## src/rtl/tqvp_gray_sched_pkg.sv

```systemverilog
// Shared encodings, register addresses and payload types for the gray-code
// conversion scheduler.
package tqvp_gray_sched_pkg;

  localparam int unsigned DEF_REQ_DEPTH = 4;
  localparam int unsigned DEF_RES_DEPTH = 4;

  localparam logic [3:0] ADDR_CTRL   = 4'h0;
  localparam logic [3:0] ADDR_B2G    = 4'h1;
  localparam logic [3:0] ADDR_G2B    = 4'h2;
  localparam logic [3:0] ADDR_HEAD   = 4'h3;
  localparam logic [3:0] ADDR_POP    = 4'h4;
  localparam logic [3:0] ADDR_STATUS = 4'h5;
  localparam logic [3:0] ADDR_FLUSH  = 4'h6;

  typedef enum logic {OP_G2B = 1'b0, OP_B2G = 1'b1} op_e;
  typedef enum logic {SRC_CPU = 1'b0, SRC_SMP = 1'b1} src_e;

  typedef struct packed {
    op_e        op;
    logic [7:0] data;
  } req_t;

  typedef struct packed {
    src_e       src;
    logic [7:0] data;
  } res_t;

endpackage

```

## src/rtl/gray_conv_unit.sv

```systemverilog
// Combinational binary<->gray converter shared by both request sources.
module gray_conv_unit
  import tqvp_gray_sched_pkg::*;
(
  input  op_e        op,
  input  logic [7:0] operand,
  output logic [7:0] result
);

  // gray->bin bit i is the XOR of all gray bits at or above i
  always_comb begin
    result = operand ^ (operand >> 1);
    if (op == OP_G2B) begin
      for (int i = 0; i < 8; i++) result[i] = ^(operand >> i);
    end
  end

endmodule

```

## src/rtl/tqvp_gray_conv_sched.sv

```systemverilog
// Register-mapped scheduler arbitrating CPU requests and a prescaled ui_in
// sampler onto one shared gray converter, with a result FIFO.
module tqvp_gray_conv_sched
  import tqvp_gray_sched_pkg::*;
#(
  parameter int unsigned REQ_DEPTH = DEF_REQ_DEPTH,
  parameter int unsigned RES_DEPTH = DEF_RES_DEPTH
) (
  input  logic       clk,
  input  logic       rst_n,
  input  logic [7:0] ui_in,
  output logic [7:0] uo_out,
  input  logic [3:0] address,
  input  logic       data_write,
  input  logic [7:0] data_in,
  output logic [7:0] data_out
);

  localparam int unsigned RQ_AW = (REQ_DEPTH > 1) ? $clog2(REQ_DEPTH) : 1;
  localparam int unsigned RQ_CW = $clog2(REQ_DEPTH + 1);
  localparam int unsigned RS_AW = (RES_DEPTH > 1) ? $clog2(RES_DEPTH) : 1;
  localparam int unsigned RS_CW = $clog2(RES_DEPTH + 1);

  logic [7:0] ctrl;
  logic [3:0] presc;
  logic [7:0] slot;
  logic       pending, req_ovf, smp_ovr;
  src_e       last_grant;

  req_t             rq_mem [REQ_DEPTH];
  logic [RQ_AW-1:0] rq_wr, rq_rd;
  logic [RQ_CW-1:0] rq_cnt;
  res_t             rs_mem [RES_DEPTH];
  logic [RS_AW-1:0] rs_wr, rs_rd;
  logic [RS_CW-1:0] rs_cnt;

  logic wr_ctrl, wr_req, flush, rq_full, rs_empty, rs_space, tick;
  logic grant_cpu, grant_smp, push_req, pop_res;
  op_e        conv_op;
  logic [7:0] conv_in, conv_out;
  res_t       head;
  logic [7:0] status;

  always_comb begin
    wr_ctrl  = data_write && (address == ADDR_CTRL);
    wr_req   = data_write && ((address == ADDR_B2G) || (address == ADDR_G2B));
    flush    = data_write && (address == ADDR_FLUSH);
    rq_full  = (rq_cnt == RQ_CW'(REQ_DEPTH));
    rs_empty = (rs_cnt == '0);
    rs_space = (rs_cnt < RS_CW'(RES_DEPTH));
    tick     = ctrl[0] && (presc == ctrl[7:4]);
    // round-robin between the two sources; flush blocks any grant
    grant_cpu = !flush && rs_space && (rq_cnt != '0) && (!pending || last_grant == SRC_SMP);
    grant_smp = !flush && rs_space && pending && ((rq_cnt == '0) || last_grant == SRC_CPU);
    push_req  = wr_req && !rq_full && !flush;
    pop_res   = data_write && (address == ADDR_POP) && !rs_empty;
    conv_op   = grant_smp ? op_e'(ctrl[1]) : rq_mem[rq_rd].op;
    conv_in   = grant_smp ? slot : rq_mem[rq_rd].data;
    head      = rs_empty ? '0 : rs_mem[rs_rd];
    status    = {pending, smp_ovr, req_ovf, rq_full, head.src, 3'(rs_cnt)};
  end

  gray_conv_unit u_conv (
    .op      (conv_op),
    .operand (conv_in),
    .result  (conv_out)
  );

  assign uo_out = head.data;

  always_comb begin
    data_out = '0;
    case (address)
      ADDR_CTRL:   data_out = ctrl;
      ADDR_HEAD:   data_out = head.data;
      ADDR_STATUS: data_out = status;
      default:     data_out = '0;
    endcase
  end

  // control register and prescaler
  always_ff @(posedge clk) begin
    if (!rst_n) begin
      ctrl  <= '0;
      presc <= '0;
    end else begin
      if (wr_ctrl) ctrl <= data_in & 8'hF3;
      if (!ctrl[0] || tick) presc <= '0;
      else                  presc <= presc + 4'(1);
    end
  end

  always_ff @(posedge clk) begin
    if (push_req) rq_mem[rq_wr] <= '{op: (address == ADDR_B2G) ? OP_B2G : OP_G2B, data: data_in};
    if (grant_cpu || grant_smp) rs_mem[rs_wr] <= '{src: grant_smp ? SRC_SMP : SRC_CPU, data: conv_out};
  end

  // FIFO pointers and counts
  always_ff @(posedge clk) begin
    if (!rst_n || flush) begin
      rq_wr  <= '0;
      rq_rd  <= '0;
      rq_cnt <= '0;
      rs_wr  <= '0;
      rs_rd  <= '0;
      rs_cnt <= '0;
    end else begin
      if (push_req)  rq_wr <= (rq_wr == RQ_AW'(REQ_DEPTH - 1)) ? '0 : rq_wr + RQ_AW'(1);
      if (grant_cpu) rq_rd <= (rq_rd == RQ_AW'(REQ_DEPTH - 1)) ? '0 : rq_rd + RQ_AW'(1);
      if (push_req && !grant_cpu)      rq_cnt <= rq_cnt + RQ_CW'(1);
      else if (!push_req && grant_cpu) rq_cnt <= rq_cnt - RQ_CW'(1);
      if (grant_cpu || grant_smp) rs_wr <= (rs_wr == RS_AW'(RES_DEPTH - 1)) ? '0 : rs_wr + RS_AW'(1);
      if (pop_res)                rs_rd <= (rs_rd == RS_AW'(RES_DEPTH - 1)) ? '0 : rs_rd + RS_AW'(1);
      if ((grant_cpu || grant_smp) && !pop_res)      rs_cnt <= rs_cnt + RS_CW'(1);
      else if (!(grant_cpu || grant_smp) && pop_res) rs_cnt <= rs_cnt - RS_CW'(1);
    end
  end

  // sample slot, sticky flags and arbitration history
  always_ff @(posedge clk) begin
    if (!rst_n) begin
      slot       <= '0;
      pending    <= 1'b0;
      req_ovf    <= 1'b0;
      smp_ovr    <= 1'b0;
      last_grant <= SRC_SMP;
    end else if (flush) begin
      pending <= 1'b0;
      req_ovf <= 1'b0;
      smp_ovr <= 1'b0;
    end else begin
      if (wr_req && rq_full) req_ovf <= 1'b1;
      if (tick) begin
        slot    <= ui_in;
        pending <= 1'b1;
        if (pending && !grant_smp) smp_ovr <= 1'b1;
      end else if (grant_smp) begin
        pending <= 1'b0;
      end
      if (grant_cpu)      last_grant <= SRC_CPU;
      else if (grant_smp) last_grant <= SRC_SMP;
    end
  end

endmodule

```

## config.mk

```make
export PLATFORM = ihp-sg13g2
export DESIGN_NAME = tqvp_gray_conv_sched
export DESIGN_NICKNAME = d
export VERILOG_FILES = /design/src/rtl/tqvp_gray_sched_pkg.sv /design/src/rtl/gray_conv_unit.sv /design/src/rtl/tqvp_gray_conv_sched.sv
export SDC_FILE = /design/constraint.sdc
export NUM_CORES = 1
export LEC_CHECK = 0
export BUFFER_PORTS_ARGS = -buffer_cell sg13g2_buf_2
export CAP_MARGIN = 20
export CORE_MARGIN = 25
export CORE_UTILIZATION = 57
export DETAILED_ROUTE_END_ITERATION = 7
export PLACE_DENSITY_LB_ADDON = 0.25
export SETUP_SLACK_MARGIN = 0.05
export SLEW_MARGIN = 20
export SYNTH_ARGS = -nofsm -noshare
export SYNTH_HDL_FRONTEND = slang
export SYNTH_SLANG_ARGS = --single-unit
export TNS_END_PERCENT = 10
```

## constraint.sdc

```tcl
create_clock -name clk -period 3.6 [get_ports clk]
set_clock_uncertainty 0.05 [all_clocks]
set_input_delay 0.18 -clock clk [delete_from_list [all_inputs] [get_ports clk]]
set_output_delay 0.18 -clock clk [all_outputs]
set_load 0.05 [all_outputs]
```

==> results.sh, run 1 <==
export IMPL_nWellTaps=0
export IMPL_coreArea_um2=18000
export IMPL_synthFlopType="dfrbpq_1"
export IMPL_hpwl_um=13900
export IMPL_postRouteAntennaNets=0
export IMPL_initial_core_util_pct=58.9
export IMPL_syn_avg_cell_area_um2=20.3
export IMPL_synth_cells=523
export IMPL_leakagePower_nw=431
export IMPL_wl_metal4_um=368
export IMPL_root_buffer="buf_4"
export IMPL_critPathKind="reg2reg"
export IMPL_tns_ns=0
export IMPL_cts_tree="done"
export IMPL_antenna_cells=0
export IMPL_wl_metal2_um=9690
export IMPL_portBuffers=38
export IMPL_cts_max_path_buffers=2
export IMPL_synthTopCellsByCount="dfrbpq_1, mux2_1, nor2_1"
export IMPL_place_area_um2=11600
export IMPL_start_kind="flip-flop"
export IMPL_finalCriticalPeriod_ns=2.30
export IMPL_grt_pass1_vias=4231
export IMPL_post_route_drc_count=0
export IMPL_ir_drop_uv=3450
export IMPL_drt_wl_total_um=17400
export IMPL_grtUsageTotal_pct=7.03
export IMPL_synth_area_top_cells="dfrbpq_1, mux2_1, mux4_1"
export IMPL_r2r_cells=10
export IMPL_crit_required_ns=3.77
export IMPL_rows=35
export IMPL_final_nets=711
export IMPL_finalHoldViolCount=0
export IMPL_antenna_found_initial=0
export IMPL_synth_largest_area_cell="dfrbpq_1"
export IMPL_die_w_um=186
export IMPL_p_per_area_nw_per_um2=347
export IMPL_timing_final_crit_share_pct=64.0
export IMPL_gp_congestion=0.502
export IMPL_endpoint="rs_mem[1][1]"
export IMPL_syn_area_um2=10600
export IMPL_finalMaxSlewViolations=0
export IMPL_cts_buffers=17
export IMPL_firstDrtPassIters=4
export IMPL_rsz0062_at_grt="false"
export IMPL_maxCapViolations=0
export IMPL_cts_resized=0
export IMPL_cts_sinks=112
export IMPL_synth_seq_area_share_pct=51.8
export IMPL_worstSetupEndpointType="flip-flop"
export IMPL_violations="fanout limit"
export IMPL_synth_seq_cells=112
export IMPL_cp_max_fo=8
export IMPL_holdWs_ns=0.0206
export IMPL_grt_first_pass_wirelength_um=27600
export IMPL_syn2layout_area_growth_pct=14.3
export IMPL_htree_num_levels=4
export IMPL_fin_area_um2=12100
export IMPL_clkSlewWorstSetupHoldPaths_ns=0.04
export IMPL_slew_headroom_pct=69.8
export IMPL_yosys_warnings=1
export IMPL_io_pins=39
export IMPL_dieHeight_um=186
export IMPL_final_layout_size_suffix_gt1_share_pct=8.31
export IMPL_r2r_setup_slack_ns=1.30
export IMPL_max_freq_ghz=0.434
export IMPL_tightest_slew_ns=0.758
export IMPL_min_delay_start="data_in[0]"
export IMPL_globalRouteOverflowTotal=0
export IMPL_setup_viol=0
export IMPL_metal3WireLength_um=7370
export IMPL_via_per_inst=5.80
export IMPL_critPathArrivalTime_ns=2.47
export IMPL_clock_latency_ns=0.35
export IMPL_r2r_end="rs_mem[1][1]"
export IMPL_die_area_um2=34700
export IMPL_synth_cell_types=29
export IMPL_num_vias=3977
export IMPL_drt_initial_drc_count=191
export IMPL_yosysMostFrequentCell="dfrbpq_1"
export IMPL_hold_path_class="in2reg"
export IMPL_synth_top_cell_area_share_pct=51.8
export IMPL_outcome="finished, violations left"
export IMPL_grt_max_degree=17
export IMPL_wire_per_inst_um=25.4
export IMPL_drv_fanout=1
## layer usage
layer | vias up | part of all wire (%) | global-route usage [%]
Metal1 | 2140 | - | -
Metal3 | 69 | 42 | 10.5
Metal5 | - | 0 | 0
Metal2 | 1768 | 56 | 18.4
Metal4 | 0 | 2.1 | 0.0914
## flip-flops by register name, summed over array words and instances (netlist names), named ones only
register / flops
rq_rd: 2
pending: 1
rq_cnt: 3
rs_wr: 2
ctrl: 6
rq_mem: 36
rs_mem: 36
rs_cnt: 3
smp_ovr: 1
last_grant: 1
rq_wr: 2
presc: 4
req_ovf: 1
slot: 8
rs_rd: 2
## logic make-up (layout without fill, tap and decap cells)
logic type / count (synthesis) / after routing / share of synthesized area (%)
AOI/OAI and AO/OA: 39 / 39 / 3.49
buffers and inverters: 47 / 99 / 3.44
and+or+nand+nor: 185 / 185 / 15.3
other: 1 / 112 / 0.0685
muxes: 100 / 100 / 20.5
xor gates and xnor gates: 39 / 39 / 5.34
DFF: 112 / 112 / 51.8
## repair_timing
action | in CTS | in global routing
setup buffers | 0 | 0
endpoints found under the hold margin | 5 | 3
hold buffers | 2 | 2
## per-stage QoR
| step | setup WS, ns | power, mW | cells | util [%] |
|---|---|---|---|---|
| after floorplan | 1.85 | 3.36 | 634 | - |
| after global placement | 1.39 | 3.54 | 665 | 64.8 |
| after detailed placement | 1.33 | 3.59 | 665 | 64.8 |
| after CTS | 1.32 | 4.21 | 684 | 67.2 |
| after global routing | 1.13 | 4.40 | 686 | 67.4 |
| final | 1.30 | 4.20 | 686 | 67.4 |
## cell type report
cell class                      count  area (um2)
Sequential cell                   112        5490
Multi-Input combinational cell    363        4730
Tie cell                          112         813
Fill cell                         842        5870
Timing Repair Buffer               71         621
Inverter                           11        59.9
Clock buffer                       17         392
## worst max-delay path, stage by stage (launching register included)
cell and delay [ns]:
dfrbpq_1 0.30, buf_1 0.28, mux4_1 0.31, xor2_1 0.12
mux2_1 0.22, xnor2_1 0.16, xnor2_1 0.18, buf_1 0.17
buf_1 0.18, or4_1 0.14, nand3_1 0.06
## how the worst min path moves through the flow
stage                        end  cells past startpoint  slack, ns
finish              rq_mem[2][0]                      2       0.02
detailed placement       smp_ovr                      2       0.25
global route        rq_mem[2][0]                      2      0.003
CTS                 rq_mem[2][6]                      2       0.01
floorplan                smp_ovr                      2       0.23
global placement         smp_ovr                      2       0.24
## cells in the final DEF, fill, tap and decap left out
cell type | Yosys | final
a21oi_1 | 13 | 13
nor2b_1 | 12 | 12
buf_2 | 2 | 38
o21ai_1 | 18 | 18
nor4_1 | 2 | 2
or4_1 | 12 | 12
buf_8 | 2 | 16
nand3_1 | 24 | 24
and2_1 | 14 | 14
or3_1 | 3 | 3
mux2_1 | 82 | 82
tiehi | 1 | 112
dlygate4sd3_1 | 0 | 4
a21o_1 | 1 | 1
nor2_1 | 54 | 54
xor2_1 | 16 | 16
buf_4 | 1 | 1
nor3_2 | 2 | 2
dfrbpq_1 | 112 | 112
nand2_1 | 38 | 38
mux4_1 | 18 | 18
buf_1 | 31 | 29
nor3_1 | 10 | 10
and3_1 | 1 | 1
nand3b_1 | 3 | 3
a22oi_1 | 7 | 7
nand4_1 | 2 | 2
nand2b_1 | 8 | 8
inv_1 | 11 | 11
xnor2_1 | 23 | 23
## power by group
part           internal (mW)  switching [mW]
Sequential              2.08           0.118
Clock                  0.336           0.281
Combinational          0.618           0.766
Total                   3.03            1.16
Power figures use the tool's default switching activity.
==> run 2, diff against run 1 <==
- CORE_UTILIZATION: 57 -> 54
- clock period: 3.6 -> 2 ns (I/O delays scaled with it)
==> run 2 against run 1 <==
  * The flow still finishes with violations (fanout limit)
  * Clock power rose to 2.9 times the previous value
  * Worst setup slack worse by 1.1 ns
  * Register-to-register slack worse by 1.1 ns
  * Largest power group unchanged
==> results.sh, run 2 (synthesis gave the netlist of run 1 again) <==
export IMPL_outcome="finished, violations left"
export IMPL_violations="fanout limit"
export IMPL_wl_metal4_um=586
export IMPL_endpoint="rs_mem[1][1]"
export IMPL_clock_latency_ns=0.30
export IMPL_gp_congestion=0.531
export IMPL_slew_headroom_pct=81.9
export IMPL_min_delay_start="ui_in[3]"
export IMPL_num_vias=4103
export IMPL_grtUsageTotal_pct=6.93
export IMPL_multi_input_area_um2=4730
export IMPL_wire_per_inst_um=25.8
export IMPL_maxCapViolations=0
export IMPL_start_kind="flip-flop"
export IMPL_final_nets=732
export IMPL_final_layout_size_suffix_gt1_share_pct=8.63
export IMPL_setup_ws_ns=0.203
export IMPL_grt_pass1_vias=4235
export IMPL_r2r_setup_slack_ns=0.20
export IMPL_post_route_drc_count=0
export IMPL_cts_sinks=112
export IMPL_syn2layout_area_growth_pct=20.1
export IMPL_critPathArrivalTime_ns=1.93
export IMPL_timing_final_crit_share_pct=89.9
export IMPL_antenna_cells=0
export IMPL_tns_ns=0
export IMPL_setup_viol=0
export IMPL_hold_path_class="in2reg"
export IMPL_rows=36
export IMPL_rsz0062_at_grt="false"
export IMPL_die_w_um=190
export IMPL_io_pins=39
export IMPL_dpl_worst_slack_ns=0.154
export IMPL_wl_metal2_um=10100
export IMPL_cp_max_fo=8
export IMPL_die_area_um2=36100
export IMPL_tightest_slew_ns=0.453
export IMPL_finalCriticalPeriod_ns=1.80
export IMPL_ir_drop_uv=20200
export IMPL_grt_first_pass_wirelength_um=28700
export IMPL_portBuffers=38
export IMPL_via_per_inst=5.80
export IMPL_drt_wl_total_um=18300
export IMPL_cts_tree="done"
export IMPL_fillers=846
export IMPL_crit_required_ns=2.13
export IMPL_finalMaxSlewViolations=0
export IMPL_dieHeight_um=190
export IMPL_startpoint="rq_cnt[0]"
export IMPL_reg_top3="rq_mem x36, rs_mem x36, slot x8"
export IMPL_cts_max_path_buffers=2
export IMPL_firstDrtPassIters=4
export IMPL_grt_max_degree=17
export IMPL_nWellTaps=0
export IMPL_rr_startpoint="rq_cnt[0]"
export IMPL_antenna_found_initial=0
export IMPL_metal3WireLength_um=7530
export IMPL_drt_initial_drc_count=187
export IMPL_worstSetupEndpointType="flip-flop"
export IMPL_critPathKind="reg2reg"
export IMPL_initial_core_util_pct=55.9
export IMPL_coreArea_um2=18900
export IMPL_finalHoldViolCount=0
export IMPL_clkSlewWorstSetupHoldPaths_ns=0.03
export IMPL_max_freq_ghz=0.556
export IMPL_cts_buffers=17
export IMPL_root_buffer="buf_8"
export IMPL_drv_fanout=1
export IMPL_seq_area_um2=5490
export IMPL_hpwl_um=14200
export IMPL_globalRouteOverflowTotal=0
export IMPL_postRouteAntennaNets=0
export IMPL_leakagePower_nw=479
export IMPL_p_per_area_nw_per_um2=653
export IMPL_htree_num_levels=4
export IMPL_most_common_layout_cells="dfrbpq_1, tiehi, mux2_1"
export IMPL_r2r_cells=10
export IMPL_r2r_end="rs_mem[1][1]"
run 2: cell count changes in the layout (fill, tap and decap cells not counted):
cell	before	now
buf_1	29	37
buf_8	16	2
dlygate4sd3_1	4	13
buf_16	0	16
buf_2	38	41
buf_4	1	0
run 2: cell type report:
class / instances / area share, %
flip-flops and latches: 112 / 43.1
repair buffers: 92 / 6.89
multi-input cells: 363 / 37.2
inverters: 11 / 0.471
tie cells: 112 / 6.39
clock buffers: 17 / 5.89
run 2: worst max-delay path, cell delays in order, from the launching register on:
cell	delay (ns)
dfrbpq_1	0.22
nor3_2	0.15
o21ai_1	0.10
nor3_2	0.13
buf_8	0.11
mux2_1	0.20
xnor2_1	0.15
xnor2_1	0.16
buf_1	0.16
or4_1	0.23
nand3_1	0.04
run 2: worst min-delay path by stage:
stage	endpoint	slack [ns]	depth (start not counted)
2_1_floorplan	rq_mem[0][0]	0.18	1
3_3_place_gp	req_ovf	0.25	2
3_5_place_dp	req_ovf	0.25	2
4_1_cts	slot[0]	0.008	3
5_1_grt	slot[3]	0.003	3
6_report	slot[3]	0.03	3
run 2: per-layer routing:
metal | vias up | track usage, % | part of all wire (%)
Metal4 | 0 | 0 | 3.2
Metal2 | 1830 | 18.3 | 56
Metal1 | 2179 | - | -
Metal5 | - | 0 | 0
Metal3 | 94 | 10.3 | 41
run 2: power breakdown:
part / total [mW] / internal, mW / switching, mW
combinational: 2.56 / 1.15 / 1.42
clock: 1.81 / 1.20 / 0.610
sequential: 3.94 / 3.75 / 0.195
run 2: metrics by stage:
| step | instance area (um2) | hold WS [ns] | util [%] | total power, mW | instances |
|---|---|---|---|---|---|
| 2_1_floorplan | 11400 | 0.179 | - | 6.05 | 634 |
| 3_3_place_gp | 11700 | 0.249 | 61.9 | 6.41 | 675 |
| 3_5_place_dp | 11700 | 0.248 | 61.9 | 6.50 | 675 |
| 4_1_cts | 12600 | 0.00791 | 66.7 | 8.34 | 702 |
| 5_1_grt | 12700 | 0.00344 | 67.1 | 8.73 | 707 |
| 6_report | 12700 | 0.0274 | 67.1 | 8.31 | 707 |
run 2: what timing repair did:
item / in CTS / in global routing
setup buffers: 0 / 2
endpoints found under the hold margin: 32 / 3
hold buffers: 10 / 3
endpoints found under the setup margin: 0 / 12
resized for setup: 0 / 0
==> run 3, diff against run 2 <==
- CELL_PAD_IN_SITES_DETAIL_PLACEMENT: unset -> 0
- CELL_PAD_IN_SITES_GLOBAL_PLACEMENT: unset -> 1
- CORE_UTILIZATION: 54 -> 46
==> run 3 against run 2 <==
  * The run still ends with fanout limit unresolved
  * Global-route usage fell by 0.67 points
  * First-iteration DRC count fell by 18%
  * Register-to-register slack got worse by 0.06 ns
  * Worst setup slack got worse by 0.058 ns
  * Critical path type unchanged
  * Critical endpoint is now rs_mem[2][1]
  * Largest cell class unchanged
==> results.sh, run 3 (synthesis gave the netlist of run 1 again) <==
export IMPL_p_per_area_nw_per_um2=657
export IMPL_min_delay_start="data_in[4]"
export IMPL_setup_viol=0
export IMPL_whs_path_depth=2
export IMPL_r2r_end="rs_mem[2][1]"
export IMPL_grt_max_degree=17
export IMPL_maxCapViolations=0
export IMPL_rr_startpoint="rq_cnt[0]"
export IMPL_num_vias=4016
export IMPL_nWellTaps=0
export IMPL_slew_headroom_pct=78.6
export IMPL_clock_latency_ns=0.30
export IMPL_initial_core_util_pct=47.5
export IMPL_reg_top3="rq_mem x36, rs_mem x36, slot x8"
export IMPL_rows=39
export IMPL_crit_required_ns=2.12
export IMPL_fin_area_um2=12700
export IMPL_portBuffers=38
export IMPL_worstSetupEndpointType="flip-flop"
export IMPL_firstDrtPassIters=4
export IMPL_multi_input_area_um2=4740
export IMPL_post_route_drc_count=0
export IMPL_critPathKind="reg2reg"
export IMPL_grt_first_pass_wirelength_um=29500
export IMPL_finalMaxSlewViolations=0
export IMPL_dieHeight_um=202
export IMPL_finalHoldViolCount=0
export IMPL_io_pins=39
export IMPL_ir_drop_uv=7410
export IMPL_postRouteAntennaNets=0
export IMPL_die_area_um2=40700
export IMPL_grtUsageTotal_pct=6.26
export IMPL_start_kind="flip-flop"
export IMPL_outcome="finished, violations left"
export IMPL_most_common_layout_cells="dfrbpq_1, tiehi, mux2_1"
export IMPL_cts_tree="done"
export IMPL_metal3WireLength_um=8220
export IMPL_fillers=1174
export IMPL_htree_num_levels=4
export IMPL_final_nets=731
export IMPL_grt_pass1_vias=4408
export IMPL_wire_per_inst_um=26.3
export IMPL_gp_congestion=0.529
export IMPL_holdWs_ns=0.00766
export IMPL_via_per_inst=5.69
export IMPL_r2r_cells=10
export IMPL_r2r_setup_slack_ns=0.15
export IMPL_hold_path_class="in2reg"
export IMPL_clkSlewWorstSetupHoldPaths_ns=0.03
export IMPL_drt_wl_total_um=18600
export IMPL_leakagePower_nw=674
export IMPL_timing_final_crit_share_pct=92.7
export IMPL_wl_metal4_um=141
export IMPL_hpwl_um=14700
export IMPL_rsz0062_at_grt="true"
export IMPL_die_w_um=202
export IMPL_drt_initial_drc_count=154
export IMPL_cts_max_path_buffers=2
export IMPL_seq_area_um2=5490
export IMPL_antenna_cells=0
export IMPL_root_buffer="buf_8"
export IMPL_cts_sinks=112
export IMPL_coreArea_um2=22300
export IMPL_max_freq_ghz=0.539
export IMPL_violations="fanout limit"
export IMPL_globalRouteOverflowTotal=0
export IMPL_antenna_found_initial=0
export IMPL_tightest_slew_ns=0.537
export IMPL_syn2layout_area_growth_pct=20.1
export IMPL_cts_buffers=17
export IMPL_wl_metal2_um=10200
export IMPL_drv_fanout=1
export IMPL_cp_max_fo=8
export IMPL_min_to="rq_mem[3][4]"
export IMPL_place_area_um2=11700
export IMPL_finalCriticalPeriod_ns=1.85
export IMPL_critPathArrivalTime_ns=1.98
export IMPL_tns_ns=0
export IMPL_final_layout_size_suffix_gt1_share_pct=8.78
[run 3: through the flow]
stage | setup WS, ns | instances | util (%) | power (mW)
final | 0.145 | 706 | 57.1 | 8.36
after global routing | 0.0124 | 706 | 57.1 | 8.77
after CTS | 0.112 | 704 | 56.9 | 8.36
after detailed placement | 0.122 | 674 | 52.6 | 6.51
after global placement | 0.185 | 674 | 52.6 | 6.43
after floorplan | 0.254 | 634 | - | 6.05
[run 3: cell type report]
type | count | area share [%]
Clock buffer | 17 | 5.89
Inverter | 11 | 0.471
Multi-Input combinational cell | 363 | 37.3
Sequential cell | 112 | 43.1
Tie cell | 112 | 6.39
Timing Repair Buffer | 91 | 6.82
[run 3: repair_timing]
item | CTS | global route
gates resized for setup | 0 | 2
hold endpoints to repair | 28 | 0
hold buffers | 13 | 0
setup buffers | 0 | 2
setup endpoints to repair | 0 | 14
[run 3: metal layers]
layer,GRT usage [%],part of all wire (%)
Metal2,15.3,55
Metal3,10.2,44
Metal4,0,0.76
Metal5,0,0.011
[run 3: worst max-delay path by stage]
stage,startpoint,slack [ns],to,cells past startpoint
after detailed placement,rq_cnt[0],0.12,rs_mem[2][1],9
after global placement,rq_cnt[0],0.19,rs_mem[3][1],9
after CTS,rq_cnt[0],0.11,rs_mem[2][1],9
after global routing,rq_cnt[0],0.01,rs_mem[2][1],10
after floorplan,flip-flop,0.25,rs_mem[0][2],10
final,rq_cnt[0],0.15,rs_mem[2][1],10
[run 3: power breakdown]
group / switching, mW / internal (mW)
combinational: 1.43 / 1.16
clock: 0.617 / 1.20
sequential: 0.213 / 3.75
total: 2.26 / 6.11
[run 3: worst max-delay path, stage by stage (launching register included)]
cell	delay (ns)
dfrbpq_1	0.22
nor3_2	0.14
o21ai_1	0.09
nor3_2	0.12
buf_8	0.11
mux2_1	0.20
xnor2_1	0.18
xnor2_1	0.22
buf_1	0.20
or4_1	0.13
nand3_1	0.07
